**config.mk**
```make
export PLATFORM = ihp-sg13g2
export DESIGN_NAME = pulse_seq_gen
export DESIGN_NICKNAME = d
export VERILOG_FILES = /design/src/rtl/pulse_seq_gen.sv
export SDC_FILE = /design/constraint.sdc
export NUM_CORES = 1
export LEC_CHECK = 0
export BUFFER_PORTS_ARGS = -buffer_cell sg13g2_buf_2
export CAP_MARGIN = 20
export CORE_UTILIZATION = 45
export DETAILED_ROUTE_END_ITERATION = 10
export PLACE_DENSITY = 0.72
export SYNTH_ARGS = -nofsm -noshare
export SYNTH_HDL_FRONTEND = slang
export SYNTH_SLANG_ARGS = --single-unit
```
**constraint.sdc**
```tcl
create_clock -name sysclk -period 1.1 [get_ports sysclk]
set_input_delay 0.165 -clock sysclk [delete_from_list [all_inputs] [get_ports sysclk]]
set_output_delay 0.165 -clock sysclk [all_outputs]
set_load 0.005 [all_outputs]
```
**src/rtl/pulse_seq_gen.sv**
```systemverilog
// Multi-channel phased pulse generator. The phase mode is stepped by debounced
// Next/Pre buttons or by a free-running auto-advance timer.

module btn_deb #(
  parameter int DEB_CYCLES = 8
) (
  input  logic sysclk,
  input  logic reset,
  input  logic i_raw,
  output logic o_evt
);
  localparam int CW = $clog2(DEB_CYCLES);

  logic          r_meta, r_sync, r_deb, r_deb_d;
  logic [CW-1:0] r_cnt;

  // The count only advances while the synchronised input disagrees with the
  // debounced level; a single agreeing cycle starts the wait over.
  always_ff @(posedge sysclk or negedge reset) begin
    if (!reset) begin
      r_meta  <= 1'b0;
      r_sync  <= 1'b0;
      r_deb   <= 1'b0;
      r_deb_d <= 1'b0;
      r_cnt   <= '0;
    end else begin
      r_meta  <= i_raw;
      r_sync  <= r_meta;
      r_deb_d <= r_deb;
      if (r_sync != r_deb) begin
        if (r_cnt == CW'(DEB_CYCLES - 1)) begin
          r_deb <= r_sync;
          r_cnt <= '0;
        end else begin
          r_cnt <= r_cnt + CW'(1);
        end
      end else begin
        r_cnt <= '0;
      end
    end
  end

  assign o_evt = r_deb & ~r_deb_d;
endmodule

module pulse_lane #(
  parameter int CH        = 0,
  parameter int NUM_MODES = 4,
  parameter int PERIOD    = 16,
  parameter int PULSE_W   = 4,
  parameter int MW        = 2,
  parameter int PW        = 4
) (
  input  logic [PW-1:0] i_ph,
  input  logic [MW-1:0] i_mode,
  output logic          o_hit
);
  localparam int STEP = PERIOD / NUM_MODES;

  logic [31:0] w_off, w_diff;

  // The offset is reduced below PERIOD first, so adding PERIOD keeps the
  // difference non-negative and pulses stay contiguous across the phase wrap.
  assign w_off  = (32'(CH) * 32'(i_mode) * 32'(STEP)) % 32'(PERIOD);
  assign w_diff = (32'(i_ph) + 32'(PERIOD) - w_off) % 32'(PERIOD);
  assign o_hit  = w_diff < 32'(PULSE_W);
endmodule

module pulse_seq_gen #(
  parameter int  NUM_CH      = 2,
  parameter int  NUM_MODES   = 4,
  parameter int  PERIOD      = 16,
  parameter int  PULSE_W     = 4,
  parameter int  DEB_CYCLES  = 8,
  parameter int  AUTO_PERIOD = 64,
  localparam int MW          = $clog2(NUM_MODES)
) (
  input  logic              sysclk,
  input  logic              reset,
  input  logic              Bt_Next,
  input  logic              Bt_Pre,
  input  logic              Bt_Auto,
  output logic [NUM_CH-1:0] Pulse,
  output logic [MW-1:0]     Mode,
  output logic              Auto_On
);
  localparam int PW = $clog2(PERIOD);
  localparam int TW = $clog2(AUTO_PERIOD);

  logic              w_next, w_pre, w_auto;
  logic              w_inc, w_dec, w_man, w_adv, w_chg;
  logic [MW-1:0]     w_mode_nxt;
  logic [NUM_CH-1:0] w_hit;

  logic [NUM_CH-1:0] r_pulse;
  logic [MW-1:0]     r_mode;
  logic              r_auto_on;
  logic [PW-1:0]     r_ph;
  logic [TW-1:0]     r_tmr;

  btn_deb #(.DEB_CYCLES(DEB_CYCLES)) u_deb_next (
    .sysclk(sysclk), .reset(reset), .i_raw(Bt_Next), .o_evt(w_next));
  btn_deb #(.DEB_CYCLES(DEB_CYCLES)) u_deb_pre (
    .sysclk(sysclk), .reset(reset), .i_raw(Bt_Pre), .o_evt(w_pre));
  btn_deb #(.DEB_CYCLES(DEB_CYCLES)) u_deb_auto (
    .sysclk(sysclk), .reset(reset), .i_raw(Bt_Auto), .o_evt(w_auto));

  for (genvar k = 0; k < NUM_CH; k++) begin : g_lane
    pulse_lane #(
      .CH(k), .NUM_MODES(NUM_MODES), .PERIOD(PERIOD),
      .PULSE_W(PULSE_W), .MW(MW), .PW(PW)
    ) u_lane (
      .i_ph(r_ph), .i_mode(r_mode), .o_hit(w_hit[k]));
  end

  // Simultaneous Next/Pre cancel; a manual press or an Auto toggle pre-empts
  // an auto advance falling in the same cycle.
  always_comb begin
    w_inc      = w_next & ~w_pre;
    w_dec      = w_pre & ~w_next;
    w_man      = w_next | w_pre;
    w_adv      = r_auto_on & ~w_auto & ~w_man & (r_tmr == TW'(AUTO_PERIOD - 1));
    w_chg      = w_inc | w_dec | w_adv;
    w_mode_nxt = r_mode;
    if (w_inc || w_adv)
      w_mode_nxt = (r_mode == MW'(NUM_MODES - 1)) ? '0 : r_mode + MW'(1);
    else if (w_dec)
      w_mode_nxt = (r_mode == '0) ? MW'(NUM_MODES - 1) : r_mode - MW'(1);
  end

  always_ff @(posedge sysclk or negedge reset) begin
    if (!reset) begin
      r_pulse   <= '0;
      r_mode    <= '0;
      r_auto_on <= 1'b0;
      r_ph      <= '0;
      r_tmr     <= '0;
    end else begin
      r_mode <= w_mode_nxt;
      if (w_auto)
        r_auto_on <= ~r_auto_on;
      if (w_auto || w_man || !r_auto_on || r_tmr == TW'(AUTO_PERIOD - 1))
        r_tmr <= '0;
      else
        r_tmr <= r_tmr + TW'(1);
      // A mode change restarts the frame with a blank output cycle.
      if (w_chg) begin
        r_ph    <= '0;
        r_pulse <= '0;
      end else begin
        r_ph    <= (r_ph == PW'(PERIOD - 1)) ? '0 : r_ph + PW'(1);
        r_pulse <= w_hit;
      end
    end
  end

  assign Pulse   = r_pulse;
  assign Mode    = r_mode;
  assign Auto_On = r_auto_on;
endmodule

```
==> run metrics, run 1 <==
Critical Path RT=between 1 and 1.5 ns; status=finished, final reports clean; total CTS buffers=9; Max clock buf depth=2; pin count of the biggest net entering global routing=9; Placement Setup Slack=roughly 0.065 ns; Vias per Instance=between 5 and 6; ANT cells=0; routed via count=799; minimum clock period=0.986 ns; core area=between 0.005 and 0.006 mm2; CTS clock-pin slew for the worst setup and hold paths=roughly 0.040 ns; Crit Path Category=flop to flop; CTS Hold Buffers Added=0; Max VDD drop=between 0.006 and 0.007 V; post-detail-place hpwl=roughly 2100 um; CTS tree=built; worst clock skew=0.00172 ns; syn_area_per_cell=~23 um2; nets=~140; FP Rows=19; area occupied by multi-input gates=between 700 and 800 um2; Mapped Cells=about 110; design area=roughly 0.0029 mm2; initial core utilization=a little under half; transition time at the pin with the least slew margin=about 0.22 ns; n_taps=0; share of cells above drive strength 1=between 15 and 20%; Clock Sink Count=36; Worst EP arrival=~1.1 ns; Fin Setup TNS=0 ns; CP endpoint kind=flop; fill count=between 200 and 300; chip height=~110 um; FF/Latch Area=between 0.0015 and 0.002 mm2; post-synth cell types=17; max-slew violation count=0; GPL Wtd Cong=~0.47; FF+latch count, synth=36; Max stage delay on crit path=roughly 0.22 ns; syn nets=about 110; Max-Cap Viols=0; worst-path cell chain=and4_2, nand3_1, o21ai_1, buf_1, xor2_1; Fin. Hold Viols=0; Root Buffer=buf_4; Power Total=roughly 3.9 mW; final worst slack=between 0.1 and 0.15 ns; vias in the first global route=841; Pleak=between 150 and 200 nW; DRT iter0 DRCs=36; die area=~0.012 mm2; max_slew headroom=a little over 90%; CP Max Fanout=5; Yosys warnings=1; initial antenna violation count=0; GRT Total Usage=4.06%; Routed wire per std cell=roughly 21 um; Syn Std Cell Area=approximately 0.0026 mm2; pwr/cell area=about 1400 mW/mm2; H-tree levels=3; reg2reg setup slack=about 0.11 ns; Die Wd=~110 um; Hold Crit Class=input pin to flop; first-pass GRT wire length=between 5000 and 6000 um; Period Utilization, post-route=around 90%; sequential fraction of the synthesis area=69.0%; P&R area growth vs syn=11.9%; DRT Pass-1 Iters=2; Slowest-stage cell, CP=dfrbpq_1; Startpoint Class=flop; Remaining Overflow, GRT=0; final setup fails=0; Remaining DRCs=0; max-fanout violation count=0; placed instance area=between 0.002 and 0.003 mm2; Clock Latency Late Sink=between 0.2 and 0.25 ns; RSZ-0062 raised after global routing=no; Achievable Freq=1.01 GHz; IO Count=10; Port Buffer Count=9; Primary FF master, synth=dfrbpq_1; Post-Route WL=between 2000 and 3000 um; ANT nets after route=0
==> cell usage after synthesis (3+ instances only) <==
master / count / area, um2
dfrbpq_1: 36 / 1760
mux2_1: 3 / 54.4
nand2_1: 6 / 43.5
nand2b_1: 4 / 36.3
nand3_1: 7 / 63.5
nor2_1: 19 / 138
nor3_1: 3 / 27.2
xnor2_1: 12 / 174
xor2_1: 11 / 160
==> per-stage QoR <==
stage,cells,hold slack (ns),utilization [%]
2_1_floorplan,109,0.184,-
3_3_place_gp,124,0.184,50.2
3_5_place_dp,124,0.184,50.2
4_1_cts,137,0.0239,53.0
5_1_grt,138,0.00685,53.2
6_report,138,0.0346,53.2
==> state kept, by name (all words and copies together), names as in the netlist <==
signal and count:
u_deb_pre.r_deb_d 1, u_deb_pre.r_meta 1, u_deb_next.r_deb_d 1, u_deb_auto.r_sync 1, u_deb_auto.r_cnt 3, u_deb_next.r_meta 1
Auto_On 1, u_deb_pre.r_deb 1, Pulse 2, r_ph 4, Mode 2, u_deb_next.r_sync 1
u_deb_next.r_cnt 3, u_deb_auto.r_deb_d 1, r_tmr 6, u_deb_auto.r_meta 1, u_deb_next.r_deb 1, u_deb_auto.r_deb 1
u_deb_pre.r_sync 1, u_deb_pre.r_cnt 3
==> path summary, 6_finish.rpt <==
path                       cells after the start                            to                   startpoint
hold / removal                                 1    u_deb_pre.r_meta$_DFF_PN0_                       Bt_Pre
setup reg to reg                               5           Mode[0]$_DFFE_PN0P_           r_tmr[0]$_DFF_PN0_
max in group asynchronous                      2  u_deb_auto.r_deb_d$_DFF_PN0_                        reset
min in group asynchronous                      1    u_deb_pre.r_meta$_DFF_PN0_                        reset
setup / recovery                               5           Mode[0]$_DFFE_PN0P_           r_tmr[0]$_DFF_PN0_
hold reg to reg                                0   u_deb_next.r_sync$_DFF_PN0_  u_deb_next.r_meta$_DFF_PN0_
==> critical path, delay by kind of cell (launching register included) <==
family                 cells  cell delay (ns)
AO/OA/AOI/OAI              1             0.12
XOR/XNOR                   1             0.09
buffers and inverters      1             0.10
flip-flops                 1             0.22
AND/OR/NAND/NOR            2             0.33
==> per-layer routing <==
metal	wire (um)	global-route usage [%]	share of wire [%]
Metal2	1680	10.8	57
Metal3	1220	6.07	42
Metal4	24	0	0.82
Metal5	0	0	0
==> final cells by class <==
type                            instances  area share [%]
Multi-Input combinational cell         73            27.7
Sequential cell                        36            61.6
Clock inverter                          4           0.761
Clock buffer                            9            4.57
Timing Repair Buffer                   16            5.33
==> logic make-up after synthesis <==
| group | synth area share (%) |
|---|---|
| XOR/XNOR | 13.1 |
| flip-flops | 69.0 |
| multiplexers | 2.13 |
| AO/OA/AOI/OAI | 0.923 |
| AND/OR/NAND/NOR | 14.9 |
==> power by group <==
part	total, mW	switching (mW)	internal [mW]
logic	0.720	0.321	0.399
registers	2.59	0.223	2.36
clock network	0.594	0.284	0.310
==> placed cells by master (no fill, tap or decap) <==
master,Yosys,layout
nand3_1,7,7
nor3_1,3,3
mux2_1,3,3
buf_8,0,1
xnor2_1,12,12
and3_1,1,1
nand4_1,1,1
buf_4,0,9
inv_1,0,4
dfrbpq_1,36,36
xor2_1,11,11
o21ai_1,1,1
nand2_1,6,6
and4_1,1,1
and4_2,1,1
nor2_1,19,19
buf_1,0,4
a221oi_1,1,1
buf_2,0,11
nand2b_1,4,4
nor2b_1,1,1
and2_1,1,1
==> what timing repair did <==
action                                  4_1_cts  5_1_grt
endpoints found under the setup margin        0        6
setup buffers                                 0        1
resized for setup                             0        1
Power figures use the tool's default switching activity.
==> run 2, diff against run 1 <==
Settings changed: SYNTH_HIERARCHICAL from default to 1.
==> run metrics, run 2 <==
status=finished, final reports clean; total CTS buffers=9; Vias per Instance=~5.7; Synth top area share=66.1%; Remaining Overflow, GRT=0; routed via count=roughly 870; worst-path cell chain=nand4_1, nor4_2, or3_2, xor2_1; max_slew headroom=roughly nine tenths; Crit Path Category=flop to flop; Metal4 WL=between 40 and 50 um; Achievable Freq=between 0.9 and 1 GHz; syn nets=128; Clock Sink Count=36; Slowest-stage cell, CP=dfrbpq_1; FF+latch count, synth=36; DRT iter0 DRCs=30; Pleak=169 nW; vias in the first global route=952; Routed wire per std cell=20.6 um; final worst slack=0.0747 ns; Hold Crit Depth=1; GPL Wtd Cong=around 0.45; initial antenna violation count=0; Max clock buf depth=2; IO Count=10; Period Utilization, post-route=between 90 and 100%; DRT Pass-1 Iters=4; Syn Std Cell Area=0.00267 mm2; max-slew violation count=0; post-detail-place hpwl=approximately 2300 um; final setup fails=0; share of cells above drive strength 1=16.2%; Largest Register=r_tmr; CP Max Fanout=7; Placement Setup Slack=approximately 0.050 ns; core area=~0.0055 mm2; worst clock skew=between 0.0015 and 0.002 ns; minimum clock period=1.03 ns; delay-heaviest family, CP=simple AND/OR/NAND/NOR gates; commonest non-fill, non-tap cell in the layout=dfrbpq_1; Max VDD drop=~0.0060 V; syn_area_per_cell=21.7 um2; pwr/cell area=approximately 1300 mW/mm2; GRT Total Usage=between 4 and 5%; Top Registers=r_tmr: 6 flops, r_ph: 4 flops; sink of the worst hold path=u_deb_next/r_meta$_DFF_PN0_; Mapped Cells=123; reg2reg setup slack=approximately 0.075 ns; CP bufs+invs=0; initial core utilization=a little under 50%; Die Wd=112 um; final cell count without fillers=between 150 and 200; Metal3 Wirelength=1290 um; CTS clock-pin slew for the worst setup and hold paths=roughly 0.04 ns; pin count of the biggest net entering global routing=9; Synth area leaders=dfrbpq_1 (66%), xnor2_1 (6.5%), nor2_1 (5.2%); Fin. Hold Viols=0; Startpoint Class=flop; Root Buffer=buf_4; post-placement cell count=roughly 140; Worst R2R Start=r_tmr[0]$_DFF_PN0_; Primary FF master, synth=dfrbpq_1; first-pass GRT wire length=roughly 5600 um; wl on Metal2=between 1500 and 2000 um; Remaining DRCs=0; ANT nets after route=0; worst r2r dst=Mode[0]$_DFFE_PN0P_; max-fanout violation count=0; die area=0.0125 mm2; n_taps=0; H-tree levels=3; FP Rows=19; Yosys warnings=8; Post-Route WL=about 3200 um; Critical Path RT=between 1 and 1.5 ns; CP endpoint kind=flop; most frequent cells in the layout=dfrbpq_1 (36), nor2_1 (19), xnor2_1 (12); nets=between 150 and 200; chip height=112 um; post-synth cell types=21; count leader, synth=dfrbpq_1; sequential fraction of the synthesis area=between 60% and 70%; Port Buffer Count=9; Hold Crit Class=input pin to flop; ANT cells=0; most area-hungry cell type in the Yosys netlist=dfrbpq_1; transition time at the pin with the least slew margin=about 0.22 ns; Max-Cap Viols=0; P&R area growth vs syn=12.4%; Fin Setup TNS=0 ns; Worst EP arrival=~1.1 ns; Post-CTS Setup Inserts=0; top cells by count, synth=dfrbpq_1 (36), nor2_1 (19), xnor2_1 (12); CTS tree=built; Worst Hold Launch=Bt_Next; Largest register FFs=6; Clock Latency Late Sink=~0.22 ns; Max stage delay on crit path=around 0.23 ns; r2r worst-path depth=4
==> run 2: cell types whose count changed in the layout (fill, tap and decap cells not counted), sizes merged, moves of 2 or more <==
| cell | previous run | this run |
|---|---|---|
| nand2 | 6 | 8 |
| inv | 4 | 9 |
| nand2b | 4 | 1 |
| xor2 | 11 | 9 |
| nor2b | 1 | 6 |
| or2 | 0 | 2 |
| and2 | 1 | 4 |
| and4 | 2 | 0 |
| dlygate4sd3 | 0 | 2 |
| nor4 | 0 | 3 |
==> run 2: worst max-delay path by stage <==
| stage | cells past startpoint | slack, ns | startpoint | endpoint |
|---|---|---|---|---|
| after CTS | 4 | 0.03 | r_tmr[0]$_DFF_PN0_ | Mode[0]$_DFFE_PN0P_ |
| after global placement | 5 | 0.10 | u_deb_pre/r_deb$_DFFE_PN0P_ | Mode[0]$_DFFE_PN0P_ |
| final | 4 | 0.07 | r_tmr[0]$_DFF_PN0_ | Mode[0]$_DFFE_PN0P_ |
| after detailed placement | 4 | 0.05 | r_tmr[0]$_DFF_PN0_ | Mode[0]$_DFFE_PN0P_ |
| after floorplan | 5 | 0.09 | r_tmr[0]$_DFF_PN0_ | Mode[0]$_DFFE_PN0P_ |
| after global routing | 5 | -0.01 | u_deb_next/r_deb$_DFFE_PN0P_ | Mode[1]$_DFFE_PN0P_ |
==> run 2: cells by family after synthesis <==
family | after synthesis | share of synthesized area, %
compound gates | 2 | 0.747
xor+xnor | 21 | 11.4
buf+inv | 6 | 1.90
flops | 36 | 66.1
mux | 3 | 2.04
simple gates | 55 | 17.8
==> run 2: repair_timing <==
action	in CTS	in global routing
setup endpoints to repair	0	9
resized for setup	0	4
hold buffers	0	2
hold endpoints to repair	0	2
==> run 2: area by class of cell <==
| cell class | instances | area (um2) |
|---|---|---|
| Sequential cell | 36 | 1760 |
| Fill cell | 301 | 2480 |
| Inverter | 5 | 27.2 |
| Multi-Input combinational cell | 81 | 865 |
| Clock inverter | 4 | 21.8 |
| Clock buffer | 9 | 131 |
| Timing Repair Buffer | 19 | 191 |
==> run 2: through the flow <==
| step | hold WS, ns | util (%) | power, mW | cell area (um2) |
|---|---|---|---|---|
| after floorplan | 0.184 | - | 3.14 | 2670 |
| after global placement | 0.184 | 51.1 | 3.29 | 2800 |
| after detailed placement | 0.187 | 51.1 | 3.34 | 2800 |
| after CTS | 0.0189 | 53.9 | 3.95 | 2950 |
| after global routing | 0.00432 | 54.7 | 4.19 | 3000 |
| final | 0.0288 | 54.7 | 3.95 | 3000 |
==> run 2: power by group <==
part | internal (mW) | switching (mW)
Clock | 0.310 | 0.291
Combinational | 0.406 | 0.365
Sequential | 2.35 | 0.223
==> run 2: worst register-to-register path: stages, from the launching register on <==
cell and delay, ns:
dfrbpq_1 0.23, nand4_1 0.18, nor4_2 0.19, or3_2 0.19, xor2_1 0.11
==> run 2: per-layer routing <==
layer | track usage, % | up-vias | share of wire, %
Metal2 | 11.2 | 377 | 58
Metal3 | 6.17 | 9 | 41
Metal5 | 0 | - | 0
Metal1 | - | 486 | -
Metal4 | 0.0383 | 0 | 1.4
==> run 3, diff against run 2 <==
Settings changed: CORE_ASPECT_RATIO from default to 1.1, CORE_UTILIZATION 45 to 30, PLACE_DENSITY 0.72 to 0.54.
==> run metrics, run 3 (synthesized netlist as in run 2, its figures left out) <==
fill count=around 550; commonest non-fill, non-tap cell in the layout=dfrbpq_1; nets=157; worst clock skew=0.00560 ns; die area=about 0.017 mm2; final core occ=about a third; CTS Hold Buffers Added=0; Top Registers=r_tmr: 6 flops, r_ph: 4 flops; Port Buffer Count=9; Pint=about 3.1 mW; final worst slack=between 0.07 and 0.08 ns; Vias per Instance=~5.7; Crit Path Category=flop to flop; H-tree levels=3; Largest Register=r_tmr; initial core utilization=31.6%; Clock Sink Count=36; CP endpoint kind=flop; Root Buffer=buf_4; Post-Route WL=3460 um; P&R area growth vs syn=11.1%; minimum clock period=1.03 ns; vias in the first global route=a little over 900; max-slew violation count=0; Max stage delay on crit path=between 0.2 and 0.25 ns; CP bufs+invs=1; max-fanout violation count=0; CP Max Fanout=7; GPL Wtd Cong=0.462; Power Total=just under 4 mW; ANT cells=0; CTS tree=built; area occupied by multi-input gates=862 um2; design area=roughly 0.0030 mm2; combinational share of power=about a fifth; delay-heaviest family, CP=simple AND/OR/NAND/NOR gates; Fin. Hold Viols=0; Pleak=between 300 and 400 nW; share of cells above drive strength 1=approximately 16%; Fin Setup TNS=0 ns; Largest register FFs=6; Max-Cap Viols=0; Startpoint Class=flop; DRT iter0 DRCs=32; transition time at the pin with the least slew margin=between 0.2 and 0.25 ns; CTS clock-pin slew for the worst setup and hold paths=0.04 ns; worst-path cell chain=nand4_1, buf_1, nor4_2, or3_2, xor2_1; DRT Pass-1 Iters=3; FP Rows=25; pin count of the biggest net entering global routing=9; final setup fails=0; FF/Latch Area=approximately 0.0018 mm2; Die Wd=approximately 120 um; core area=around 0.0084 mm2; IO Count=10; switch share=22.5%; pwr/cell area=1330 mW/mm2; clock share of power=15.5%; Max clock buf depth=2; Remaining DRCs=0; Placement Setup Slack=between 0.04 and 0.05 ns; total CTS buffers=9; Hold Crit Class=input pin to flop; most frequent cells in the layout=dfrbpq_1 (34), nor2_1 (19), xnor2_1 (12); chip height=around 130 um; first-pass GRT wire length=roughly 5600 um; Clock Latency Late Sink=around 0.23 ns; Achievable Freq=approximately 0.98 GHz; status=finished, final reports clean; initial antenna violation count=0; GRT Total Usage=under 10%; placed instance area=0.00279 mm2; routed via count=876; part of the power in registers=around two thirds; Max VDD drop=~0.013 V; ANT nets after route=0; Worst EP arrival=1.13 ns; Critical Path RT=~1.2 ns; n_taps=0; Remaining Overflow, GRT=0; Period Utilization, post-route=between 90% and 100%; Slowest-stage cell, CP=dfrbpq_1; max_slew headroom=91.6%; Switch Pwr=889 uW; Routed wire per std cell=22.5 um; post-detail-place hpwl=2520 um
-- run 3: cell type report --
| class | instances | area share [%] |
|---|---|---|
| clock buffers | 9 | 4.41 |
| inverters | 5 | 0.919 |
| repair buffers | 19 | 5.21 |
| flip-flops and latches | 36 | 59.6 |
| multi-input cells | 81 | 29.1 |
| clock inverters | 4 | 0.735 |
-- run 3: path summary, 6_finish.rpt --
path / from / endpoint / slack [ns] / depth (start not counted)
max: r_tmr[2]$_DFF_PN0_ / Mode[0]$_DFFE_PN0P_ / 0.07 / 5
min: Bt_Pre / u_deb_pre/r_meta$_DFF_PN0_ / 0.03 / 1
max reg2reg: r_tmr[2]$_DFF_PN0_ / Mode[0]$_DFFE_PN0P_ / 0.07 / 5
min reg2reg: u_deb_pre/r_meta$_DFF_PN0_ / u_deb_pre/r_sync$_DFF_PN0_ / 0.20 / 0
max in group asynchronous: reset / u_deb_pre/r_meta$_DFF_PN0_ / 0.67 / 2
min in group asynchronous: reset / r_tmr[0]$_DFF_PN0_ / 0.29 / 2
-- run 3: what timing repair did --
action | in CTS | in global routing
setup buffers | 0 | 1
resized for setup | 0 | 5
setup endpoints to repair | 0 | 7
-- run 3: metrics by stage --
stage,cells,hold slack (ns)
floorplan,123,0.184
finish,154,0.0276
global placement,140,0.185
detailed placement,140,0.186
global route,154,0.00108
CTS,153,0.0175
-- run 3: worst reg2reg max path, delay by kind of cell, from the launching register on --
kind,cells,stage delay [ns]
buffers and inverters,1,0.11
and+or+nand+nor,3,0.49
xor gates and xnor gates,1,0.10
DFF,1,0.21
-- run 3: metal layers --
| metal | part of all wire (%) | vias up | track usage, % | wire length [um] |
|---|---|---|---|---|
| Metal4 | 0.64 | 0 | 0 | 22 |
| Metal5 | 0 | - | 0 | 0 |
| Metal2 | 57 | 382 | 8.60 | 1990 |
| Metal3 | 42 | 7 | 4.95 | 1450 |
| Metal1 | - | 487 | - | - |
-- run 3: power by group through the flow --
stage	clock (mW)	sequential, mW	combinational (mW)
2_1_floorplan	0	2.55	0.595
3_3_place_gp	0	2.58	0.728
3_5_place_dp	0	2.60	0.753
4_1_cts	0.634	2.58	0.759
5_1_grt	0.685	2.62	0.866
6_report	0.614	2.58	0.761
